`src/rtl/pump_mon_pkg.sv`:
```
// Shared types and constants for the pump command monitor.
package pump_mon_pkg;

    // Monitor supervisory state
    typedef enum logic [1:0] {
        NORMAL  = 2'd0,
        SUSPECT = 2'd1,
        ALARM   = 2'd2
    } mon_state_t;

    // Water level zone relative to the configured thresholds
    typedef enum logic [1:0] {
        LOW  = 2'd0,
        MID  = 2'd1,
        HIGH = 2'd2
    } zone_t;

    // Fault codes reported on fault_code
    localparam logic [1:0] FAULT_NONE = 2'b00;
    localparam logic [1:0] FAULT_DRY  = 2'b01;
    localparam logic [1:0] FAULT_OVF  = 2'b10;

endpackage

```
`src/rtl/pump_zone_classify.sv`:
```
// Combinational level-zone classifier and per-sample violation detect.
module pump_zone_classify
    import pump_mon_pkg::*;
#(
    parameter int LVL_W   = 8,
    parameter int LOW_TH  = 64,
    parameter int HIGH_TH = 192
) (
    input  logic [LVL_W-1:0] water_lvl,
    input  logic             pump1_ctrl,
    input  logic             pump2_ctrl,
    output zone_t            zone,
    output logic             dry,
    output logic             ovf
);

    localparam logic [LVL_W-1:0] LOW_V  = LVL_W'(LOW_TH);
    localparam logic [LVL_W-1:0] HIGH_V = LVL_W'(HIGH_TH);

    // Unsigned threshold compare into LOW / MID / HIGH
    always_comb begin
        zone = MID;
        if (water_lvl < LOW_V) begin
            zone = LOW;
        end else if (water_lvl >= HIGH_V) begin
            zone = HIGH;
        end
    end

    // Dry-run: low level with no pump filling; overflow: high level with any pump on
    always_comb begin
        dry = (zone == LOW)  && !pump1_ctrl && !pump2_ctrl;
        ovf = (zone == HIGH) && (pump1_ctrl || pump2_ctrl);
    end

endmodule

```
`src/rtl/pump_cmd_monitor.sv`:
```
// Pump command monitor: flags PLC pump commands inconsistent with the
// water level once they persist for GRACE_CYC samples, latches an alarm
// with a fault code and counts confirmed violations.
// Optional feature macro: PUMP_MON_OVERRIDE_EN (force safe pump drive in ALARM).
module pump_cmd_monitor
    import pump_mon_pkg::*;
#(
    parameter int LVL_W     = 8,
    parameter int LOW_TH    = 64,
    parameter int HIGH_TH   = 192,
    parameter int GRACE_CYC = 16,
    parameter int CNT_W     = 8
) (
    input  logic             CLK100MHZ,
    input  logic             rst_n,
    input  logic [LVL_W-1:0] water_lvl,
    input  logic             pump1_ctrl,
    input  logic             pump2_ctrl,
    input  logic             alarm_clr,
    output logic             alarm,
    output logic [1:0]       fault_code,
    output logic [CNT_W-1:0] violation_cnt,
    output logic             safe_pump1,
    output logic             safe_pump2
);

    localparam int GW = $clog2(GRACE_CYC) + 1;
    localparam logic [GW-1:0] GRACE_LAST = GW'(GRACE_CYC - 1);

    zone_t            zone;
    logic             dry;
    logic             ovf;
    logic             viol;

    mon_state_t       state_q, state_d;
    logic [GW-1:0]    grace_q, grace_d;
    logic [1:0]       fault_d;
    logic [CNT_W-1:0] cnt_d;
    logic             sp1_d, sp2_d;

    pump_zone_classify #(
        .LVL_W   (LVL_W),
        .LOW_TH  (LOW_TH),
        .HIGH_TH (HIGH_TH)
    ) u_zone (
        .water_lvl  (water_lvl),
        .pump1_ctrl (pump1_ctrl),
        .pump2_ctrl (pump2_ctrl),
        .zone       (zone),
        .dry        (dry),
        .ovf        (ovf)
    );

    // Violation for this sample; MID never counts
    always_comb begin
        viol = (zone != MID) && (dry || ovf);
    end

    // Next-state, grace window, fault latch, counter and pump drive
    always_comb begin
        state_d = state_q;
        grace_d = grace_q;
        fault_d = fault_code;
        cnt_d   = violation_cnt;
        sp1_d   = pump1_ctrl;
        sp2_d   = pump2_ctrl;

        case (state_q)
            NORMAL: begin
                if (viol) begin
                    state_d = SUSPECT;
                    grace_d = GW'(1);
                end
            end
            SUSPECT: begin
                if (!viol) begin
                    state_d = NORMAL;
                    grace_d = '0;
                end else if (grace_q == GRACE_LAST) begin
                    state_d = ALARM;
                    fault_d = dry ? FAULT_DRY : FAULT_OVF;
                    if (violation_cnt != '1) begin
                        cnt_d = violation_cnt + CNT_W'(1);
                    end
                end else begin
                    grace_d = grace_q + GW'(1);
                end
            end
            ALARM: begin
                if (alarm_clr && !viol) begin
                    state_d = NORMAL;
                    fault_d = FAULT_NONE;
                    grace_d = '0;
                end
            end
            default: begin
                state_d = NORMAL;
                grace_d = '0;
                fault_d = FAULT_NONE;
            end
        endcase

`ifdef PUMP_MON_OVERRIDE_EN
        // Keyed on the next state so the force tracks alarm edge for edge
        if (state_d == ALARM) begin
            sp1_d = (fault_d == FAULT_DRY);
            sp2_d = 1'b0;
        end
`endif
    end

    // State and output registers
    always_ff @(posedge CLK100MHZ or negedge rst_n) begin
        if (!rst_n) begin
            state_q       <= NORMAL;
            grace_q       <= '0;
            alarm         <= 1'b0;
            fault_code    <= FAULT_NONE;
            violation_cnt <= '0;
            safe_pump1    <= 1'b0;
            safe_pump2    <= 1'b0;
        end else begin
            state_q       <= state_d;
            grace_q       <= grace_d;
            alarm         <= (state_d == ALARM);
            fault_code    <= fault_d;
            violation_cnt <= cnt_d;
            safe_pump1    <= sp1_d;
            safe_pump2    <= sp2_d;
        end
    end

endmodule

```
`config.mk`:
```
export PLATFORM = ihp-sg13g2
export DESIGN_NAME = pump_cmd_monitor
export DESIGN_NICKNAME = d
export VERILOG_FILES = /design/src/rtl/pump_mon_pkg.sv /design/src/rtl/pump_zone_classify.sv /design/src/rtl/pump_cmd_monitor.sv
export SDC_FILE = /design/constraint.sdc
export NUM_CORES = 1
export LEC_CHECK = 0
export ABC_CLOCK_PERIOD_IN_PS = 1550
export BUFFER_PORTS_ARGS = -buffer_cell sg13g2_buf_2
export CORE_AREA = 22 22 85 88
export DETAILED_ROUTE_END_ITERATION = 16
export DIE_AREA = 0 0 107 110
export GPL_TIMING_DRIVEN = 1
export PLACE_DENSITY = 0.77
export SLEW_MARGIN = 10
export SYNTH_ARGS = -nofsm -noshare
export SYNTH_HDL_FRONTEND = slang
export SYNTH_SLANG_ARGS = --single-unit
```
`constraint.sdc`:
```
create_clock -name CLK100MHZ -period 1.55 [get_ports CLK100MHZ]
set_input_delay 0.155 -clock CLK100MHZ [delete_from_list [all_inputs] [get_ports CLK100MHZ]]
set_output_delay 0.155 -clock CLK100MHZ [all_outputs]
set_load 0.05 [all_outputs]
```
==> metrics, run 1 <==
worst setup path start=grace_q[0]; H-Tree Depth=2; commonest register cell after synthesis=dfrbpq_1; Tightest Pin Transition=about 0.25 ns; Post-Place Cells=117; count leader, synth=dfrbpq_1; port bufs=19; postcts setup bufs=0; net switching power=~0.00014 W; Layout area overhead=13.5%; Root Buffer=buf_2; Well-Tap Cells=0; reg2reg end=violation_cnt[3]; area of the mapped netlist=between 1500 and 2000 um^2; number of CTS-inserted buffers=5; yosys warns=1; largest cells by area after synthesis=dfrbpq_1 55%, a21oi_1 3.7%, nand2_1 3.4%, nand4_1 3.2%, nand2b_1 3.2%; Post-CTS Resized=0; largest area contributor in the netlist=dfrbpq_1; final hold violations=0; status=finished clean; PwrDens=about 460 nW/um^2; post-route ant nets=0; Hold WC Path Type=input port to register; Reg area=~930 um^2; initial antenna violation count=0; final instance area=between 1500 and 2000 um^2; total global-route track usage=roughly 3.8%; first drt pass iteration count=4; CP Class=register to register; Clock Skews=~0.0036 ns; Chip Height=roughly 110 um; Non-Filler Instances=123; most instantiated cells after synthesis=19 x dfrbpq_1, 8 x nand2_1, 7 x a21oi_1, 7 x inv_1; Placer Congestion=0.453; Worst Reg2Reg Path Length in Cells=6; CP Capture Type=register; area occupied by multi-input gates=between 700 and 800 um^2; Initial Utilization=a little over two fifths; Filler cells=249; Slew HR=about nine tenths; chip width=around 110 um; FF-to-FF Start=grace_q[0]; max-fanout violation count=0; Yosys reg bits=19; final setup violation count=0; Worst Setup EP=violation_cnt[3]; Die ar.=around 12,000 um^2; CTS Sinks=19; setup TNS=0 ns; drt drc=0; Max Cap Violations=0; vias per cell=approximately 6.1; CTS tree=done; total grt overflow=0; Seq/Total Area, Yosys=54.6%; Period Utilization, post-route=about 83%; leakage=between 100 and 150 nW; Syn Inst Count=95; Synth Net Count=approximately 110; Mapped Avg Cell Area=18.0 um^2; core area=~4000 um^2; Worst Path Required=1.63 ns; RSZ-0062 raised after global routing=no; Inserted Diodes=0; nets=137; startpoint class of the critical path=register; area of placed instances=around 1900 um^2; Clk pin slew, worst setup/hold paths=0.06 ns; Yosys cell types=25; Rows=17; VDD IR-drop max=2.15 mV; WL/cell=24.2 um; achievable frequency=782 MHz; total wire length=~3000 um; hold_buf cts=0; Crit Path Max Fanout=8; sequential share of power=around three quarters; number of global-route vias before repair=744; Power Internal=roughly 0.00075 W; DRT iter0 DRCs=32; Period minus WS final=1.28 ns; R2R Setup Slk=approximately 0.27 ns; clock share of power=between 10% and 20%; first-pass GRT wire length=approximately 4800 um; max-slew violation count=0; Comb power frac=approximately 6.0%; Clock Path Buffers=2; Net Sw Frac=between 10% and 20%; top-area cell type share of the netlist area=a little over half; Vias=roughly 750; Worst-Skew Late Latency=around 0.19 ns; io pins=26; share of cells above drive strength 1=26.0%; largest net degree at the start of global routing=9; arrival time at the worst endpoint=~1.4 ns
==> cells by family (layout without fill, tap and decap cells) <==
kind of cell	after synthesis	count (layout)	share of synthesized area [%]
simple gates	42	42	23.7
compound gates	18	18	10.6
buf+inv	9	37	4.04
mux	4	4	4.47
xor+xnor	3	3	2.55
flops	19	19	54.6
==> flip-flops by register name (all words and copies together) (netlist names) <==
| register | cells |
|---|---|
| alarm | 1 |
| fault_code | 2 |
| safe_pump1 | 1 |
| safe_pump2 | 1 |
| violation_cnt | 8 |
| grace_q | 5 |
| state_q | 1 |
==> routing by layer <==
metal   part of all wire (%)  vias to the layer above  wire length (um)  GRT usage [%]
Metal5                     0                        -                 0              0
Metal3                    37                       18              1090           4.62
Metal1                     -                      400                 -              -
Metal4                   1.6                        0                48          0.123
Metal2                    62                      335              1840           11.1
==> how the worst min path moves through the flow <==
stage | start | endpoint | slack [ns] | depth (start not counted)
global placement | pump2_ctrl | safe_pump2 | 0.26 | 1
floorplan | pump1_ctrl | safe_pump1 | 0.19 | 0
finish | pump1_ctrl | safe_pump1 | 0.07 | 1
global route | pump1_ctrl | safe_pump1 | 0.05 | 1
detailed placement | pump1_ctrl | safe_pump1 | 0.27 | 1
CTS | pump1_ctrl | safe_pump1 | 0.06 | 1
==> critical path: stages (launching register included) <==
cell and delay, ns:
dfrbpq_1 0.25, nand4_1 0.18, nor4_2 0.26, buf_2 0.18
buf_1 0.10, nand4_1 0.10, nor2b_1 0.10
==> cell usage in the layout, fill, tap and decap left out, drive strengths merged <==
| cell type | n |
|---|---|
| xor2 | 1 |
| a21oi | 8 |
| and2 | 4 |
| mux2 | 4 |
| dfrbpq | 19 |
| buf | 29 |
| a22oi | 2 |
| and3 | 2 |
| or2 | 2 |
| nand2b | 6 |
| a221oi | 1 |
| nor2 | 4 |
| nor2b | 3 |
| a21o | 1 |
| nand3 | 5 |
| nor4 | 2 |
| nand2 | 8 |
| nor3 | 1 |
| o21ai | 6 |
| nand4 | 5 |
| xnor2 | 2 |
| inv | 8 |
==> per-stage QoR <==
step / setup slack, ns / util, % / hold slack, ns / power (W)
after global placement: 0.196 / 46.7 / 0.261 / 0.000739
after global routing: 0.174 / 47.9 / 0.0498 / 0.000923
after floorplan: 0.388 / - / 0.187 / 0.000719
after CTS: 0.269 / 47.9 / 0.0603 / 0.000904
final: 0.271 / 47.9 / 0.0653 / 0.000899
after detailed placement: 0.144 / 46.7 / 0.265 / 0.000742
==> power groups by stage <==
| stage | clock [W] | combinational (W) | sequential [W] |
|---|---|---|---|
| 4_1_cts | 0.000172 | 0.0000542 | 0.000677 |
| 6_report | 0.000167 | 0.0000544 | 0.000678 |
| 2_1_floorplan | 0 | 0.0000296 | 0.000690 |
| 3_3_place_gp | 0 | 0.0000517 | 0.000687 |
| 3_5_place_dp | 0 | 0.0000541 | 0.000688 |
| 5_1_grt | 0.000185 | 0.0000602 | 0.000677 |
==> final cells by class <==
| type | count | area share, % |
|---|---|---|
| multi-input combinational | 67 | 36.5 |
| clock buffer | 5 | 2.34 |
| timing repair buffer | 24 | 10.9 |
| clock inverter | 1 | 0.281 |
| inverter | 7 | 1.97 |
| sequential | 19 | 48.1 |
(Power assumes the default switching activity.)
==> run 2, diff against run 1 <==
--- a/config.mk
+++ b/config.mk
@@ -5,13 +5,14 @@
 export SDC_FILE = /design/constraint.sdc
 export NUM_CORES = 1
 export LEC_CHECK = 0
-export ABC_CLOCK_PERIOD_IN_PS = 1550
+export ABC_AREA = 1
+export ABC_CLOCK_PERIOD_IN_PS = 1350
 export BUFFER_PORTS_ARGS = -buffer_cell sg13g2_buf_2
 export CORE_AREA = 22 22 85 88
 export DETAILED_ROUTE_END_ITERATION = 16
 export DIE_AREA = 0 0 107 110
 export GPL_TIMING_DRIVEN = 1
-export PLACE_DENSITY = 0.77
+export PLACE_DENSITY = 0.78
 export SLEW_MARGIN = 10
 export SYNTH_ARGS = -nofsm -noshare
 export SYNTH_HDL_FRONTEND = slang
==> constraint.sdc (replaced) <==
create_clock -name CLK100MHZ -period 1.35 [get_ports CLK100MHZ]
set_input_delay 0.135 -clock CLK100MHZ [delete_from_list [all_inputs] [get_ports CLK100MHZ]]
set_output_delay 0.135 -clock CLK100MHZ [all_outputs]
set_load 0.05 [all_outputs]
==> run 2 against run 1 <==
Effect of this change: setup slack worse by 0.061 ns; global-route usage is essentially flat; design area up 5.7%; core utilization up 2.7 points; die area did not move; cell count rose by 25%; synthesized area rose by 3.9%; register-to-register slack got worse by 0.06 ns; sequential share of layout area fell by 2.6 points; critical path depth grew 1; largest power group unchanged.
==> metrics, run 2 <==
DRT iter0 DRCs=between 70 and 80; largest registers=violation_cnt x8, grace_q x5, fault_code x2; Yosys reg bits=19; Yosys cell types=16; CP Class=register to register; WL/cell=between 15 and 20 um; Non-Filler Instances=around 150; area of the mapped netlist=1770 um^2; max incr delay on CP=0.23 ns; Net Sw Frac=between 10% and 20%; arrival time at the worst endpoint=between 1 and 1.5 ns; CTS tree=done; share of cells above drive strength 1=a little under a fifth; Period minus WS final=~1.1 ns; Mapped Avg Cell Area=between 10 and 15 um^2; Synth Net Count=between 100 and 150; most common cell after layout, fill and taps aside=nand2_1; postcts setup bufs=0; initial antenna violation count=0; Comb power frac=5.8%; Root Buffer=buf_2; Worst-Skew Late Latency=roughly 0.19 ns; io pins=26; fraction of the mapped netlist area in simple logic gates=a little over a third; Most flops, register=violation_cnt; Vias=between 800 and 900; Power Internal=~0.00087 W; CP Capture Type=register; mux share of post-synthesis cell area=0%; total wire length=between 3000 and 4000 um; post-route ant nets=0; Period Utilization, post-route=around 84%; port bufs=19; worst path buffer plus inverter count=1; total grt overflow=0; largest cells by area after synthesis=dfrbpq_1 53%, nand2_1 18%, nand3_1 5.6%, nor2_1 4.5%, inv_1 3.7%; Cell Chain, Critical Path=nand3_1 > nor3_2 > nand2_1 > inv_2 > nand2_2 > nand2_1 > nand2_1; core area=a little over 4000 um^2; sequential share of power=between 70% and 80%; H-Tree Depth=2; Clock Skews=0.00807 ns; chip width=107 um; final hold violations=0; setup TNS=0 ns; vias per cell=5.47; max reg flops=8; VDD IR-drop max=approximately 2.6 mV; Clock Path Buffers=2; status=finished clean; drt drc=0; leakage=around 130 nW; first-pass GRT wire length=around 4700 um; main combinational cell family by area after synthesis=simple AND/OR/NAND/NOR gates; Max Cap Violations=0; most frequent cells in the layout=45 x nand2_1, 24 x buf_2, 19 x dfrbpq_1, 13 x inv_1; top-area cell type share of the netlist area=between 50% and 60%; commonest register cell after synthesis=dfrbpq_1; Reg area=roughly 930 um^2; Inserted Diodes=0; total global-route track usage=around 3.7%; Syn Inst Count=between 100 and 150; Placer Congestion=~0.46; achievable frequency=approximately 880 MHz; net switching power=between 0.00015 and 0.0002 W; Hold WC Path Type=input port to register; Clk pin slew, worst setup/hold paths=around 0.05 ns; largest net degree at the start of global routing=9; Die ar.=11,800 um^2; Compound-Gate Fraction of Synth Area=about 3%; PwrDens=504 nW/um^2; XOR/XNOR Fraction of Synth Area=roughly 5%; yosys warns=1; Crit Path Max Fanout=8; RSZ-0062 raised after global routing=no; Chip Height=roughly 110 um; most used cell, CP=nand2_1; most instantiated cells after synthesis=45 x nand2_1, 19 x dfrbpq_1, 12 x inv_1, 11 x nand3_1, 11 x nor2_1; largest area contributor in the netlist=dfrbpq_1; CTS Sinks=19; number of CTS-inserted buffers=5; slowest cell on the critical path=dfrbpq_1; Layout area overhead=15.5%; max-slew violation count=0; count leader, synth=nand2_1; Tightest Pin Transition=around 0.23 ns; max-fanout violation count=0; clock share of power=a little under a fifth; Slew HR=about nine tenths; Initial Utilization=~44%; Well-Tap Cells=0; final setup violation count=0; hold_buf cts=0; startpoint class of the critical path=register; hpwl dp=2440 um; Seq/Total Area, Yosys=between 50% and 60%; first drt pass iteration count=4; Post-Place Cells=around 150; Filler cells=241; nets=around 170; area occupied by multi-input gates=777 um^2; Rows=17; number of global-route vias before repair=790; cell family with most CP delay=simple AND/OR/NAND/NOR gates; Worst Path Required=1.42 ns
[run 2: worst register-to-register path, delay by kind of cell (launching register included)]
family,cells,stage delay (ns)
AND/OR/NAND/NOR,6,0.68
flip-flops,1,0.23
buffers and inverters,1,0.11
[run 2: repair_timing]
| action | 4_1_cts | 5_1_grt |
|---|---|---|
| setup endpoints to repair | 0 | 1 |
| endpoints found under the hold margin | 0 | 0 |
| resized for setup | 0 | 1 |
[run 2: final cells by class]
class                      count  share of cell area, %
clock buffer                   5                   2.22
multi-input combinational     91                   37.9
inverter                      13                   3.55
sequential                    19                   45.5
timing repair buffer          25                   10.5
clock inverter                 1                  0.266
[run 2: path summary, 6_finish.rpt]
check | slack, ns | cells past startpoint | end | start
setup reg to reg | 0.21 | 7 | violation_cnt[1] | grace_q[0]
setup / recovery | 0.21 | 7 | violation_cnt[1] | grace_q[0]
hold / removal | 0.04 | 1 | safe_pump1 | pump1_ctrl
hold reg to reg | 0.30 | 2 | fault_code[0] | fault_code[0]
min in group asynchronous | 0.14 | 1 | state_q[0] | rst_n
max in group asynchronous | 0.95 | 2 | violation_cnt[2] | rst_n
[run 2: kinds of logic (layout without fill, tap and decap cells)]
family,Yosys count,in the layout
compound gates,6,6
xor+xnor,6,6
buf+inv,13,44
flops,19,19
simple gates,79,79
[run 2: layer usage]
layer   track usage (%)  vias up  wire, um  share of wire (%)
Metal1                -      461         -                  -
Metal2             10.8      362      1820                 61
Metal3             4.84       19      1110                 37
Metal4                0        0        74                2.5
Metal5                0        -         0                  0
[run 2: through the flow]
stage	power, W	instance area (um^2)	hold WS [ns]	setup slack [ns]	utilization, %
6_report	0.00103	2050	0.0385	0.210	50.7
3_3_place_gp	0.000848	1990	0.234	0.183	49.2
4_1_cts	0.00103	2040	0.0316	0.153	50.5
5_1_grt	0.00106	2050	0.0167	0.101	50.7
3_5_place_dp	0.000852	1990	0.233	0.0773	49.2
2_1_floorplan	0.000825	1770	0.167	0.0256	-
[run 2: power by group through the flow]
| stage | Sequential, W | Clock (W) | Combinational [W] |
|---|---|---|---|
| floorplan | 0.000795 | 0 | 0.0000296 |
| CTS | 0.000780 | 0.000194 | 0.0000598 |
| detailed placement | 0.000792 | 0 | 0.0000594 |
| global route | 0.000780 | 0.000215 | 0.0000683 |
| global placement | 0.000792 | 0 | 0.0000561 |
| finish | 0.000780 | 0.000192 | 0.0000602 |
